File: src/rtl/nibble_run_controller.sv
// -----------------------------------------------------------------------------
// nibble_run_controller
//
// Program loader and run/step/halt sequencer for the NibbleBuddy core.
// A host streams a program into the instruction memory while the core is
// held in reset. Once the load completes, the controller keeps the core in
// reset for a few more cycles and then parks it in HALT. From HALT the host
// can free-run the core, single-step it, or stop it at a PC breakpoint.
//
// Ports
//   clk         system clock, rising edge
//   reset       asynchronous active-low reset
//   load_start  pulse: begin program load at address 0
//   run_cmd     pulse: free-run the core
//   step_cmd    pulse: execute exactly one core cycle
//   halt_cmd    pulse: stop the core
//   host_valid  host_data holds a valid instruction word
//   host_ready  controller accepts host_data this cycle
//   host_data   instruction word from the host
//   bp_enable   breakpoint enable
//   bp_addr     breakpoint PC
//   cpu_pc      processor program counter
//   cpu_reset   active-high reset to the processor
//   cpu_clk_en  processor clock enable
//   imem_we     instruction-memory write strobe
//   imem_addr   instruction-memory write address
//   imem_wdata  instruction-memory write data (passes host_data through)
//   load_done   one-cycle pulse after the last word is written
//   bp_hit      one-cycle pulse when the breakpoint stops the core
//   state       IDLE=0 LOAD=1 RSTCPU=2 HALT=3 RUN=4 STEP=5
// -----------------------------------------------------------------------------
module nibble_run_controller #(
    parameter int PC_WIDTH    = 5,
    parameter int INSTR_WIDTH = 8,
    parameter int PROG_DEPTH  = 32,
    parameter int RESET_HOLD  = 2
) (
    input  logic                   clk,
    input  logic                   reset,
    input  logic                   load_start,
    input  logic                   run_cmd,
    input  logic                   step_cmd,
    input  logic                   halt_cmd,
    input  logic                   host_valid,
    output logic                   host_ready,
    input  logic [INSTR_WIDTH-1:0] host_data,
    input  logic                   bp_enable,
    input  logic [PC_WIDTH-1:0]    bp_addr,
    input  logic [PC_WIDTH-1:0]    cpu_pc,
    output logic                   cpu_reset,
    output logic                   cpu_clk_en,
    output logic                   imem_we,
    output logic [PC_WIDTH-1:0]    imem_addr,
    output logic [INSTR_WIDTH-1:0] imem_wdata,
    output logic                   load_done,
    output logic                   bp_hit,
    output logic [2:0]             state
);

    typedef enum logic [2:0] {
        ST_IDLE   = 3'd0,
        ST_LOAD   = 3'd1,
        ST_RSTCPU = 3'd2,
        ST_HALT   = 3'd3,
        ST_RUN    = 3'd4,
        ST_STEP   = 3'd5
    } state_t;

    // The hold counter only has to count 0 .. RESET_HOLD-1.
    localparam int HOLD_W = (RESET_HOLD > 1) ? $clog2(RESET_HOLD) : 1;

    localparam logic [PC_WIDTH-1:0] CNT_LAST  = PC_WIDTH'(PROG_DEPTH - 1);
    localparam logic [HOLD_W-1:0]   HOLD_LAST = HOLD_W'(RESET_HOLD - 1);

    state_t              state_q,     state_d;
    logic [PC_WIDTH-1:0] cnt_q,       cnt_d;
    logic [HOLD_W-1:0]   hold_q,      hold_d;
    logic                armed_q,     armed_d;
    logic                cpu_reset_q, cpu_reset_d;
    logic                clk_en_q,    clk_en_d;
    logic                load_done_q, load_done_d;

    logic                load_active_s;
    logic                write_s;
    logic                bp_match_s;

    // Host handshake and memory write port, decoded straight from state.
    always_comb begin
        load_active_s = (state_q == ST_LOAD);
        write_s       = load_active_s & host_valid;
    end

    // Breakpoint detection: only while free-running and armed. Disarming in
    // the first RUN cycle lets a resume from the breakpoint PC execute it.
    always_comb begin
        if ((state_q == ST_RUN) && armed_q && bp_enable && (cpu_pc == bp_addr)) begin
            bp_match_s = 1'b1;
        end else begin
            bp_match_s = 1'b0;
        end
    end

    // Next-state, load counter and reset-hold counter.
    always_comb begin
        state_d     = state_q;
        cnt_d       = cnt_q;
        hold_d      = hold_q;
        load_done_d = 1'b0;

        case (state_q)
            ST_IDLE: begin
                if (load_start) begin
                    state_d = ST_LOAD;
                    cnt_d   = {PC_WIDTH{1'b0}};
                end else begin
                    state_d = ST_IDLE;
                end
            end

            ST_LOAD: begin
                if (write_s) begin
                    if (cnt_q == CNT_LAST) begin
                        cnt_d       = {PC_WIDTH{1'b0}};
                        hold_d      = {HOLD_W{1'b0}};
                        load_done_d = 1'b1;
                        state_d     = ST_RSTCPU;
                    end else begin
                        cnt_d = cnt_q + PC_WIDTH'(1);
                    end
                end else begin
                    cnt_d = cnt_q;
                end
            end

            ST_RSTCPU: begin
                if (hold_q == HOLD_LAST) begin
                    hold_d  = {HOLD_W{1'b0}};
                    state_d = ST_HALT;
                end else begin
                    hold_d = hold_q + HOLD_W'(1);
                end
            end

            ST_HALT: begin
                // halt_cmd > load_start > step_cmd > run_cmd
                if (halt_cmd) begin
                    state_d = ST_HALT;
                end else if (load_start) begin
                    state_d = ST_LOAD;
                    cnt_d   = {PC_WIDTH{1'b0}};
                end else if (step_cmd) begin
                    state_d = ST_STEP;
                end else if (run_cmd) begin
                    state_d = ST_RUN;
                end else begin
                    state_d = ST_HALT;
                end
            end

            ST_RUN: begin
                if (halt_cmd || bp_match_s) begin
                    state_d = ST_HALT;
                end else begin
                    state_d = ST_RUN;
                end
            end

            ST_STEP: begin
                state_d = ST_HALT;
            end

            default: begin
                state_d = ST_IDLE;
                cnt_d   = {PC_WIDTH{1'b0}};
                hold_d  = {HOLD_W{1'b0}};
            end
        endcase
    end

    // Registered core controls follow the state being entered, so they line
    // up with the state register one cycle after the command.
    always_comb begin
        case (state_d)
            ST_IDLE, ST_LOAD, ST_RSTCPU: begin
                cpu_reset_d = 1'b1;
                clk_en_d    = 1'b0;
            end
            ST_RUN, ST_STEP: begin
                cpu_reset_d = 1'b0;
                clk_en_d    = 1'b1;
            end
            ST_HALT: begin
                cpu_reset_d = 1'b0;
                clk_en_d    = 1'b0;
            end
            default: begin
                cpu_reset_d = 1'b1;
                clk_en_d    = 1'b0;
            end
        endcase

        if ((state_q == ST_RUN) && (state_d == ST_RUN)) begin
            armed_d = 1'b1;
        end else begin
            armed_d = 1'b0;
        end
    end

    // State and control registers.
    always_ff @(posedge clk or negedge reset) begin
        if (!reset) begin
            state_q     <= ST_IDLE;
            cnt_q       <= {PC_WIDTH{1'b0}};
            hold_q      <= {HOLD_W{1'b0}};
            armed_q     <= 1'b0;
            cpu_reset_q <= 1'b1;
            clk_en_q    <= 1'b0;
            load_done_q <= 1'b0;
        end else begin
            state_q     <= state_d;
            cnt_q       <= cnt_d;
            hold_q      <= hold_d;
            armed_q     <= armed_d;
            cpu_reset_q <= cpu_reset_d;
            clk_en_q    <= clk_en_d;
            load_done_q <= load_done_d;
        end
    end

    // A breakpoint match kills the clock enable in the same cycle, so the
    // instruction at bp_addr never executes.
    assign cpu_clk_en = clk_en_q & ~bp_match_s;
    assign bp_hit     = bp_match_s;
    assign cpu_reset  = cpu_reset_q;
    assign load_done  = load_done_q;
    assign host_ready = load_active_s;
    assign imem_we    = write_s;
    assign imem_addr  = cnt_q;
    assign imem_wdata = host_data;
    assign state      = state_q;

endmodule

File: config.mk
export PLATFORM = ihp-sg13g2
export DESIGN_NAME = nibble_run_controller
export DESIGN_NICKNAME = d
export VERILOG_FILES = /design/src/rtl/nibble_run_controller.sv
export SDC_FILE = /design/constraint.sdc
export NUM_CORES = 1
export LEC_CHECK = 0
export BUFFER_PORTS_ARGS = -buffer_cell sg13g2_buf_4
export CAP_MARGIN = 25
export CORE_AREA = 25 25 88 91
export CTS_CLUSTER_SIZE = 5
export DETAILED_ROUTE_END_ITERATION = 7
export DIE_AREA = 0 0 113 116
export GPL_ROUTABILITY_DRIVEN = 1
export HOLD_SLACK_MARGIN = 0.12
export PLACE_DENSITY = 0.69
export SETUP_SLACK_MARGIN = 0.15
export SLEW_MARGIN = 10
export SYNTH_ARGS = -nofsm -noshare
export SYNTH_HDL_FRONTEND = slang
export SYNTH_SLANG_ARGS = --single-unit
File: constraint.sdc
create_clock -name clk -period 2.9 [get_ports clk]
set_input_delay 0.58 -clock clk [delete_from_list [all_inputs] [get_ports clk]]
set_output_delay 0.58 -clock clk [all_outputs]
set_load 0.05 [all_outputs]
Yosys cells after proc, flatten, opt, wreduce, memory -nomap -nowiden
Cells that the tools add are included.

Add/subtract/negate cells: 2. Equality and inequality tests: 13. Multiplexer cells: 26. Bitwise gates (word level): 5. Reduce and logical (&&, ||, !) cells: 12.

Operators with widths (number): 3-bit two-way mux (8); 5-bit two-way mux (4); 5-bit one-hot mux with 4 select lines (1); 3-bit one-hot mux with 6 select lines (1); 3-bit equality test, second input constant (4); 1-bit two-way mux (11); 3-bit by 2-bit equality test with 1-bit output, second input constant (3); 3-bit AND reduction (2); 3-bit OR reduction (2); 5-bit by 1-bit adder with 5-bit output, second input constant (1); 5-bit equality test (1); 5-bit equality test, second input constant (1); 1-bit logical AND (4); 2-bit by 1-bit != test with 1-bit output, second input constant (2); 4-bit OR reduction (1); 3-bit by 1-bit equality test with 1-bit output, second input constant (1); 3-bit logical NOT (1); 1-bit inverter (3); 1-bit one-hot mux with 3 select lines (1); 1-bit AND (2); 2-bit != test, second input constant (1); 2-bit OR reduction (1); 1-bit adder, second input constant (1); 1-bit logical OR (1).

Flip-flop bits (word level): 13. Input port bits: 26. Output and inout port bits: 22. Word-level logic and storage cells: 65.

Longest topological paths before layout
Gate-level depths: netlist of run 1.

Depth in word-level cells: 11. Depth in mapped cells: 6. Depth with buffers taken out: 5.

Worst setup path after synthesis of run 1
No wires, ideal clock.

Path kind: input-to-output. From: input bp_addr[0]. To: output cpu_clk_en. Arrival: 1.236 ns. Data required time: 2.320 ns. Path slack: 1.084 ns. Stages: 4. Path buffers: 0. Path through: xor2_1 nor4_2 and2_1 a21oi_1.

Longest elaborated chain between the ends: 5.

RTL lines: start, declared (RTL line 48) `input logic [PC_WIDTH-1:0] bp_addr,`; 5-bit equality test (RTL line 96) `if ((state_q == ST_RUN) && armed_q && bp_enable && (cpu_pc == bp_addr)) begin`; 1-bit logical AND (RTL line 96); 1-bit two-way mux (RTL line 96); 1-bit inverter (RTL line 232) `assign cpu_clk_en = clk_en_q & ~bp_match_s;`; 1-bit AND (RTL line 232); end, declared (RTL line 51) `output logic cpu_clk_en,`.

No other way between the ends.

Worst setup path in the final report of run 1
From: input bp_enable. To: output cpu_clk_en.

Longest elaborated chain between the ends: 5.

RTL lines: start, declared (RTL line 47) `input logic bp_enable,`; 1-bit logical AND (2 in series) (RTL line 96); 1-bit two-way mux (RTL line 96); 1-bit inverter (RTL line 232); 1-bit AND (RTL line 232).

No other way between the ends.

==> results, run 1 <==
- The proportion of netlist area held by the largest area contributor is 0.378.
- For this configuration, the core starts out at a cell density of 0.388.
- The fmax is 540 MHz.
- The count of buffers added by post-CTS timing repair for setup is 0.
- The synthesized net count is 134.
- The setup TNS is 0 ns.
- The run finished with clean final reports.
- The count of nets after finishing is 162.
- For this floorplan the total number of well-tap instances is 0.
- The total DRC errors in the routed layout is 0.
- Ranked by instance count, the synthesized netlist is headed by sg13g2_dfrbpq_1, sg13g2_buf_1, sg13g2_inv_1, sg13g2_nand2_1.
- Dividing the final minimum period by the clock period gives 0.638.
- The later pin in the worst-skew pair is clocked with a latency of 0.17 ns.
- The number of antenna diodes in the final layout is 0.
- Routability-driven placement finished with a final weighted congestion of 0.500.
- Buffers placed on the I/O ports in this run total 31.
- The worst pin sits at a relative slew slack of 0.826.
- Counting along the longest clock path gives a buffer depth of 2.
- For this run, the detailed router's first-pass iteration total came to 4.
- Across all layers, the routed design uses 790 vias.
- For this design the ratio of total power to cell area is 315 mW/mm2.
- The sequential share of the synthesized area is 0.378.
- The first global-routing pass estimated 5200 um of wire.
- The max capacitance violation total is 0.
- During I/O placement, the number of pins put on the boundary was 48.
- The critical path required time is 2.32 ns.
- VDD sags by at most 1340 uV.
- The smallest clock period supported by the final layout is computed as 1.85 ns.
- The CTS root buffer is sg13g2_buf_2.
- The total area inside the core boundary comes to 0.00401 mm2.
- The worst setup path is launched from an input pin.
- The share of cells above drive strength 1 is 0.284.
- TritonCTS built the clock tree.
- The final-report max-slew violation count is 0.
- The final-report hold violation count was 0.
- The routed wire length is 3440 um.
- The number of clock sinks is 12.
- Across all register-to-register paths, the minimum setup slack is 1.68 ns.
- The pin count of the biggest net entering global routing is 9.
- The HPWL after detailed placement is 2950 um.
- The number of buffers added by the clock tree synthesis step is 3.
- The yosys synthesis warning count is 1.
- The tightest min-delay check is of the flip-flop to flip-flop type.
- Dividing the detail-routed via count by the number of cells gives 5.90.
- The number of global-route vias before repair was 793.
- Setup violations remaining at the end of the flow were counted as 0.
- The critical path is of the input pin to output port type.
- The number of core rows is 17.
- The arrival time at the worst endpoint is 1.27 ns.
- The largest total area in the synthesized netlist belongs to sg13g2_dfrbpq_1.
- The floorplan step defined a die boundary enclosing 0.0131 mm2.
- The number of storage elements in the synthesis netlist is 12.
- Setup repair after global routing left no endpoint under its margin.
- Summing all placed instances gives a cell area of 0.00190 mm2.
- The number of H-tree levels is 1.
- The most frequent cell after synthesis is sg13g2_dfrbpq_1.
- Compared with the post-synthesis result, the final layout area differs by 23.8%.
- The number of different library cells used by synthesis comes to 28.
- Between clock sinks in the finished design, the worst skew comes to 0.00693 ns.
- At the pin with the least slew margin, the transition time is 0.436 ns.
- The critical path endpoint category is an output port.
- The clock input transition at the sequential cells of the worst setup and hold paths is 0.06 ns.
- The number of antenna violations at the first check in global routing came to 0.
- The detailed router finished its first iteration with 37 violations.
- The leakage power of the design is 142 nW.
- The cell count after synthesis is 108.
- After synthesis, the cell types taking the most area are sg13g2_dfrbpq_1, sg13g2_xor2_1, sg13g2_buf_1, sg13g2_nand2b_1, sg13g2_nand3_1.
- The residual overflow from global routing is 0.
- The wire length per cell is 25.7 um.
- The die boundary width is 113 um.
- The total of hold buffers inserted after clock tree synthesis is 0.
- Along the worst path, the maximum fanout reaches 4.
- Dividing the synthesized area by the synthesized cell count gives 14.4 um2.
- The predominant post-synthesis flop cell is sg13g2_dfrbpq_1.
- Once the clock tree was built, the resizer swapped 0 gates to a different size.
- For this run, the total global-route usage over all layers was measured as 0.0362.
- Once layout is done, the placed cells without fillers occupy 0.00193 mm2.
- The number of nets still failing antenna checks after routing is 0.
- The max-fanout violation count is 0.
- The post-synthesis instance area is 0.00156 mm2.
- Measured along the y axis, the die boundary spans 116 um.
-- final timing paths --
| kind | from | endpoint | cells after the start |
|---|---|---|---|
| setup / recovery | bp_enable | cpu_clk_en | 6 |
| hold / removal | hold_q | hold_q | 2 |
| setup reg to reg | state[0] | imem_addr[2] | 4 |
| hold reg to reg | hold_q | hold_q | 2 |
| max in group asynchronous | reset | state[2] | 2 |
| min in group asynchronous | reset | imem_addr[3] | 1 |
-- critical path: stages --
cell and delay (ns):
sg13g2_buf_4 0.06, sg13g2_nand3b_1 0.10, sg13g2_nor4_2 0.21, sg13g2_and2_1 0.13
sg13g2_a21oi_1 0.06, sg13g2_buf_4 0.12
-- per-stage QoR --
| stage | hold WS, ns | utilization | total power, mW | setup WS [ns] | cells |
|---|---|---|---|---|---|
| 4_1_cts | 0.332 | 0.481 | 0.612 | 1.04 | 134 |
| 6_report | 0.331 | 0.481 | 0.607 | 1.05 | 134 |
| 3_5_place_dp | 0.314 | 0.474 | 0.562 | 1.04 | 131 |
| 3_3_place_gp | 0.309 | 0.474 | 0.557 | 1.07 | 131 |
| 2_1_floorplan | 0.290 | - | 0.486 | 1.08 | 108 |
| 5_1_grt | 0.372 | 0.481 | 0.640 | 0.990 | 134 |
-- cell usage in the layout (no fill, tap or decap) --
master           synthesis  final
sg13g2_buf_4             1     31
sg13g2_nand4_1           2      2
sg13g2_nand2b_2          1      1
sg13g2_dfrbpq_1         12     12
sg13g2_a22oi_1           3      3
sg13g2_inv_1             7      7
sg13g2_nor2b_1           3      3
sg13g2_a21o_1            3      3
sg13g2_and2_1            5      5
sg13g2_nor4_2            2      2
sg13g2_nand3_1           6      6
sg13g2_buf_1             9      5
sg13g2_xor2_1            5      5
sg13g2_nor3_1            3      3
sg13g2_a221oi_1          2      2
sg13g2_nand2_1           7      7
sg13g2_buf_2             2      3
sg13g2_nor2_2            1      1
sg13g2_o21ai_1           6      6
sg13g2_nand3b_1          4      4
sg13g2_nor4_1            1      1
sg13g2_mux2_1            1      1
sg13g2_nor2_1            6      6
sg13g2_nand2b_1          6      6
sg13g2_and4_1            1      1
sg13g2_a21oi_1           5      5
sg13g2_or2_1             3      3
-- state kept, by name (all words and copies together) (netlist names) --
signal / flops
armed_q: 1
cpu_reset: 1
hold_q: 1
imem_addr: 5
load_done: 1
state: 3
-- metal layers --
layer	up-vias	wire length, um	global-route usage
Metal4	0	52	0
Metal3	16	1370	0.0510
Metal5	-	0	0
Metal1	424	-	-
Metal2	350	2020	0.0985
-- power breakdown --
| part | switching [mW] | total, mW | internal (mW) |
|---|---|---|---|
| registers | 0.0308 | 0.304 | 0.273 |
| clock network | 0.0310 | 0.0517 | 0.0207 |
| logic | 0.149 | 0.252 | 0.102 |
| total | 0.211 | 0.607 | 0.396 |
-- logic make-up after synthesis --
group	synth area share
buf+inv	0.117
mux	0.0117
xor+xnor	0.0466
flops	0.378
simple gates	0.319
compound gates	0.128
-- area by class of cell --
cell class                 instances  area [um2]
fill                             241        2080
multi-input combinational         76         787
sequential                        12         588
timing repair buffer              36         486
inverter                           7        38.1
clock buffer                       3        27.2
Power figures use the tool's default switching activity.
==> run 2: changes to the inputs <==
- clock period: 2.9 -> 1.83 ns (I/O delays scaled with it)
==> results, run 2 (synthesis gave the netlist of run 1 again) <==
- The flow ran to the end, and the final reports show no timing, DRC or antenna violations.
- The number of global-route vias before repair is 795 (+0.25%).
- The iteration-0 DRC count of the detailed router is 54 (+46%).
- The critical path required time is 1.46 ns (-0.86 ns).
- The routed wire length is 3320 um (-3.5%).
- Of the available clock period, the critical path in the final layout requires 0.790.
- The pin count of the biggest net entering global routing is 9 (unchanged).
- The global-route wire length before repair is 5260 um (+1.3%).
- The number of clock sinks was 12 (unchanged).
- The per-cell via count in the routed design came to 5.75 (-2.4%).
- The total DRC errors in the routed layout came to 0 (unchanged).
- The highest-delay cell along the critical path is sg13g2_nor4_2.
- The post-cts resize count is 0 (unchanged).
- The max-fanout violation count is 0 (unchanged).
- The top routing layer in use is Metal4.
- From synthesis to final layout, the design area changed by 23.3%.
- The endpoint of the most critical register-to-register path is imem_addr[2].
- The sum of buffers and inverters on the critical path is 2 (unchanged).
- The final-report hold violation count was 0 (unchanged).
- The floorplan core area was 0.00401 mm2 (unchanged).
- STA classifies the critical path endpoint as an output port.
- The number of buffers between clock root and the deepest sink came to 2 (unchanged).
- The count of buffers added by post-CTS timing repair for setup was 0 (unchanged).
- The clock tree from TritonCTS is built.
- The number of antenna violations at the first check in global routing came to 0 (unchanged).
- The insertion delay to the later sink of the worst-skew pair is 0.16 ns (about the same).
- The maximum vdd ir drop is 1860 uV (+39%).
- The wire length per cell is 25.0 um (-2.8%).
- The area of all placed cells without fillers is 0.00192 mm2 (-0.38%).
- The number of buffers added by the clock tree synthesis step is 3 (unchanged).
- By startpoint and endpoint, the worst setup path is classified as input pin to output port.
- Setup repair after global routing left no endpoint under its margin.
- The number of nets still failing antenna checks after routing came to 0 (unchanged).
- The die boundary height is 116 um (unchanged).
- The setup TNS is 0 ns (unchanged).
- The number of tap cells added at floorplan is 0 (unchanged).
- The number of core rows is 17 (unchanged).
- The final-report max-slew violation count is 0 (unchanged).
- The most common cell after layout, fill and taps aside is sg13g2_buf_4.
- The logic depth of the worst register-to-register path came to 5 (+1).
- The worst clock skew is 0.00835 ns (+0.00142 ns).
- The count of vias placed by the detailed router is 765 (-3.2%).
- For hold timing, the worst endpoint is hold_q.
- The Metal4 routed wirelength is 32 um (-38%).
- The Metal2 wire length was 1960 um (-3.0%).
- The max-slew headroom at the worst pin came to 0.817 (-0.00908).
- The ratio of total power to cell area is 500 mW/mm2 (+59%).
- The number of detailed-route iterations in the first pass came to 4 (unchanged).
- The leakage power of the design is 142 nW (-0.36%).
- The number of top-level design ports was 48 (unchanged).
- The clock input transition at the sequential cells of the worst setup and hold paths is 0.06 ns (about the same).
- The HPWL reported at the end of detailed placement is 2890 um (-2.0%).
- The residual overflow from global routing is 0 (unchanged).
- STA classifies the critical path startpoint as an input pin.
- The worst min-delay path class is flip-flop to flip-flop.
- The Metal3 wire length is 1330 um (-3.0%).
- The count of nets after finishing was 161 (-0.62%).
- The shortest period the worst path allows is 1.45 ns.
- The starting utilization of the core area is 0.388 (unchanged).
- The CTS root buffer is sg13g2_buf_2.
- The floorplan die area was 0.0131 mm2 (unchanged).
- The fmax is 692 MHz.
- The arrival time at the worst endpoint is 1.08 ns (-0.19 ns).
- The slew at the pin closest to its max-slew limit is 0.459 ns (+0.0228 ns).
- The number of H-tree levels is 1 (unchanged).
- The number of inserted diodes was 0 (unchanged).
- The critical-path maximum fanout is 4 (unchanged).
- By instance count, the cell type seen most on the critical path is sg13g2_buf_4.
- The number of flip-flops in the largest register was 5 (unchanged).
- The setup slack of the worst register-to-register path was 0.47 ns (-1.21 ns).
- The number of failing setup endpoints in the final timing report is 0 (unchanged).
- In the layout the commonest cells are sg13g2_buf_4, sg13g2_dfrbpq_1, sg13g2_inv_1, sg13g2_nand2_1.
- In this run the most critical hold path is launched from hold_q.
- The count of port buffers added during placement is 31 (unchanged).
- The total cell area at the placement stage is 0.00189 mm2 (-0.38%).
- The number of filler instances in the final layout is 246 (+2.1%).
- The die boundary width is 113 um (unchanged).
- The final weighted congestion in routability-driven placement is 0.500 (about the same).
- The max capacitance violation total was 0 (unchanged).
- The global-route total usage across every layer was 0.0365 (+0.000313).
- The share of cells above drive strength 1 is 0.286 (+0.00213).
- The worst hold path stage count was 2 (unchanged).
- The startpoint identified for the worst register-to-register timing path is state[0].
- The critical path goes through buf_4, nand3b_1, nor4_2, and2_1, a21oi_1, buf_4.
- The kind of cell with the highest combined delay on the critical path is simple AND/OR/NAND/NOR gates.
- The total of hold buffers inserted after clock tree synthesis is 0 (unchanged).
- The highest cell delay on the worst timing path is 0.21 ns (about the same).
run 2: cell count changes in the layout (fill, tap and decap cells not counted):
cell	change
sg13g2_buf_1	-1
run 2: power breakdown:
part	switching (mW)	internal (mW)
Clock	0.0486	0.0328
Combinational	0.237	0.161
Sequential	0.0471	0.433
Total	0.332	0.627
run 2: stage by stage:
step | total power, mW | std cells | setup slack, ns | hold slack (ns) | util
after floorplan | 0.770 | 108 | 0.355 | 0.290 | -
after global placement | 0.880 | 130 | 0.431 | 0.304 | 0.472
after detailed placement | 0.889 | 130 | 0.376 | 0.322 | 0.472
after CTS | 0.968 | 133 | 0.374 | 0.337 | 0.479
after global routing | 1.01 | 133 | 0.276 | 0.379 | 0.479
final | 0.960 | 133 | 0.385 | 0.345 | 0.479
run 2: area by class of cell:
type	instances	area, um2	area share
Timing Repair Buffer	35	479	0.250
Inverter	7	38.1	0.0198
Clock buffer	3	27.2	0.0142
Multi-Input combinational cell	76	787	0.410
Sequential cell	12	588	0.306
run 2: worst min-delay path: cells and delay by family (launching register included):
kind	cells	cell delay (ns)
flops	1	0.21
compound gates	1	0.06
simple gates	1	0.05
run 2: worst max path at each step:
| stage | start | end | slack (ns) | cells after the start |
|---|---|---|---|---|
| final | bp_enable | cpu_clk_en | 0.38 | 6 |
| after detailed placement | bp_enable | cpu_clk_en | 0.38 | 6 |
| after floorplan | state[0] | cpu_clk_en | 0.36 | 5 |
| after global routing | state[0] | cpu_clk_en | 0.28 | 5 |
| after global placement | bp_addr[0] | cpu_clk_en | 0.43 | 6 |
| after CTS | bp_enable | cpu_clk_en | 0.37 | 6 |
run 2: metal layers:
layer / track usage / vias to the layer above
Metal1: - / 420
Metal2: 0.0992 / 334
Metal3: 0.0515 / 11
Metal4: 0 / 0
Metal5: 0 / -
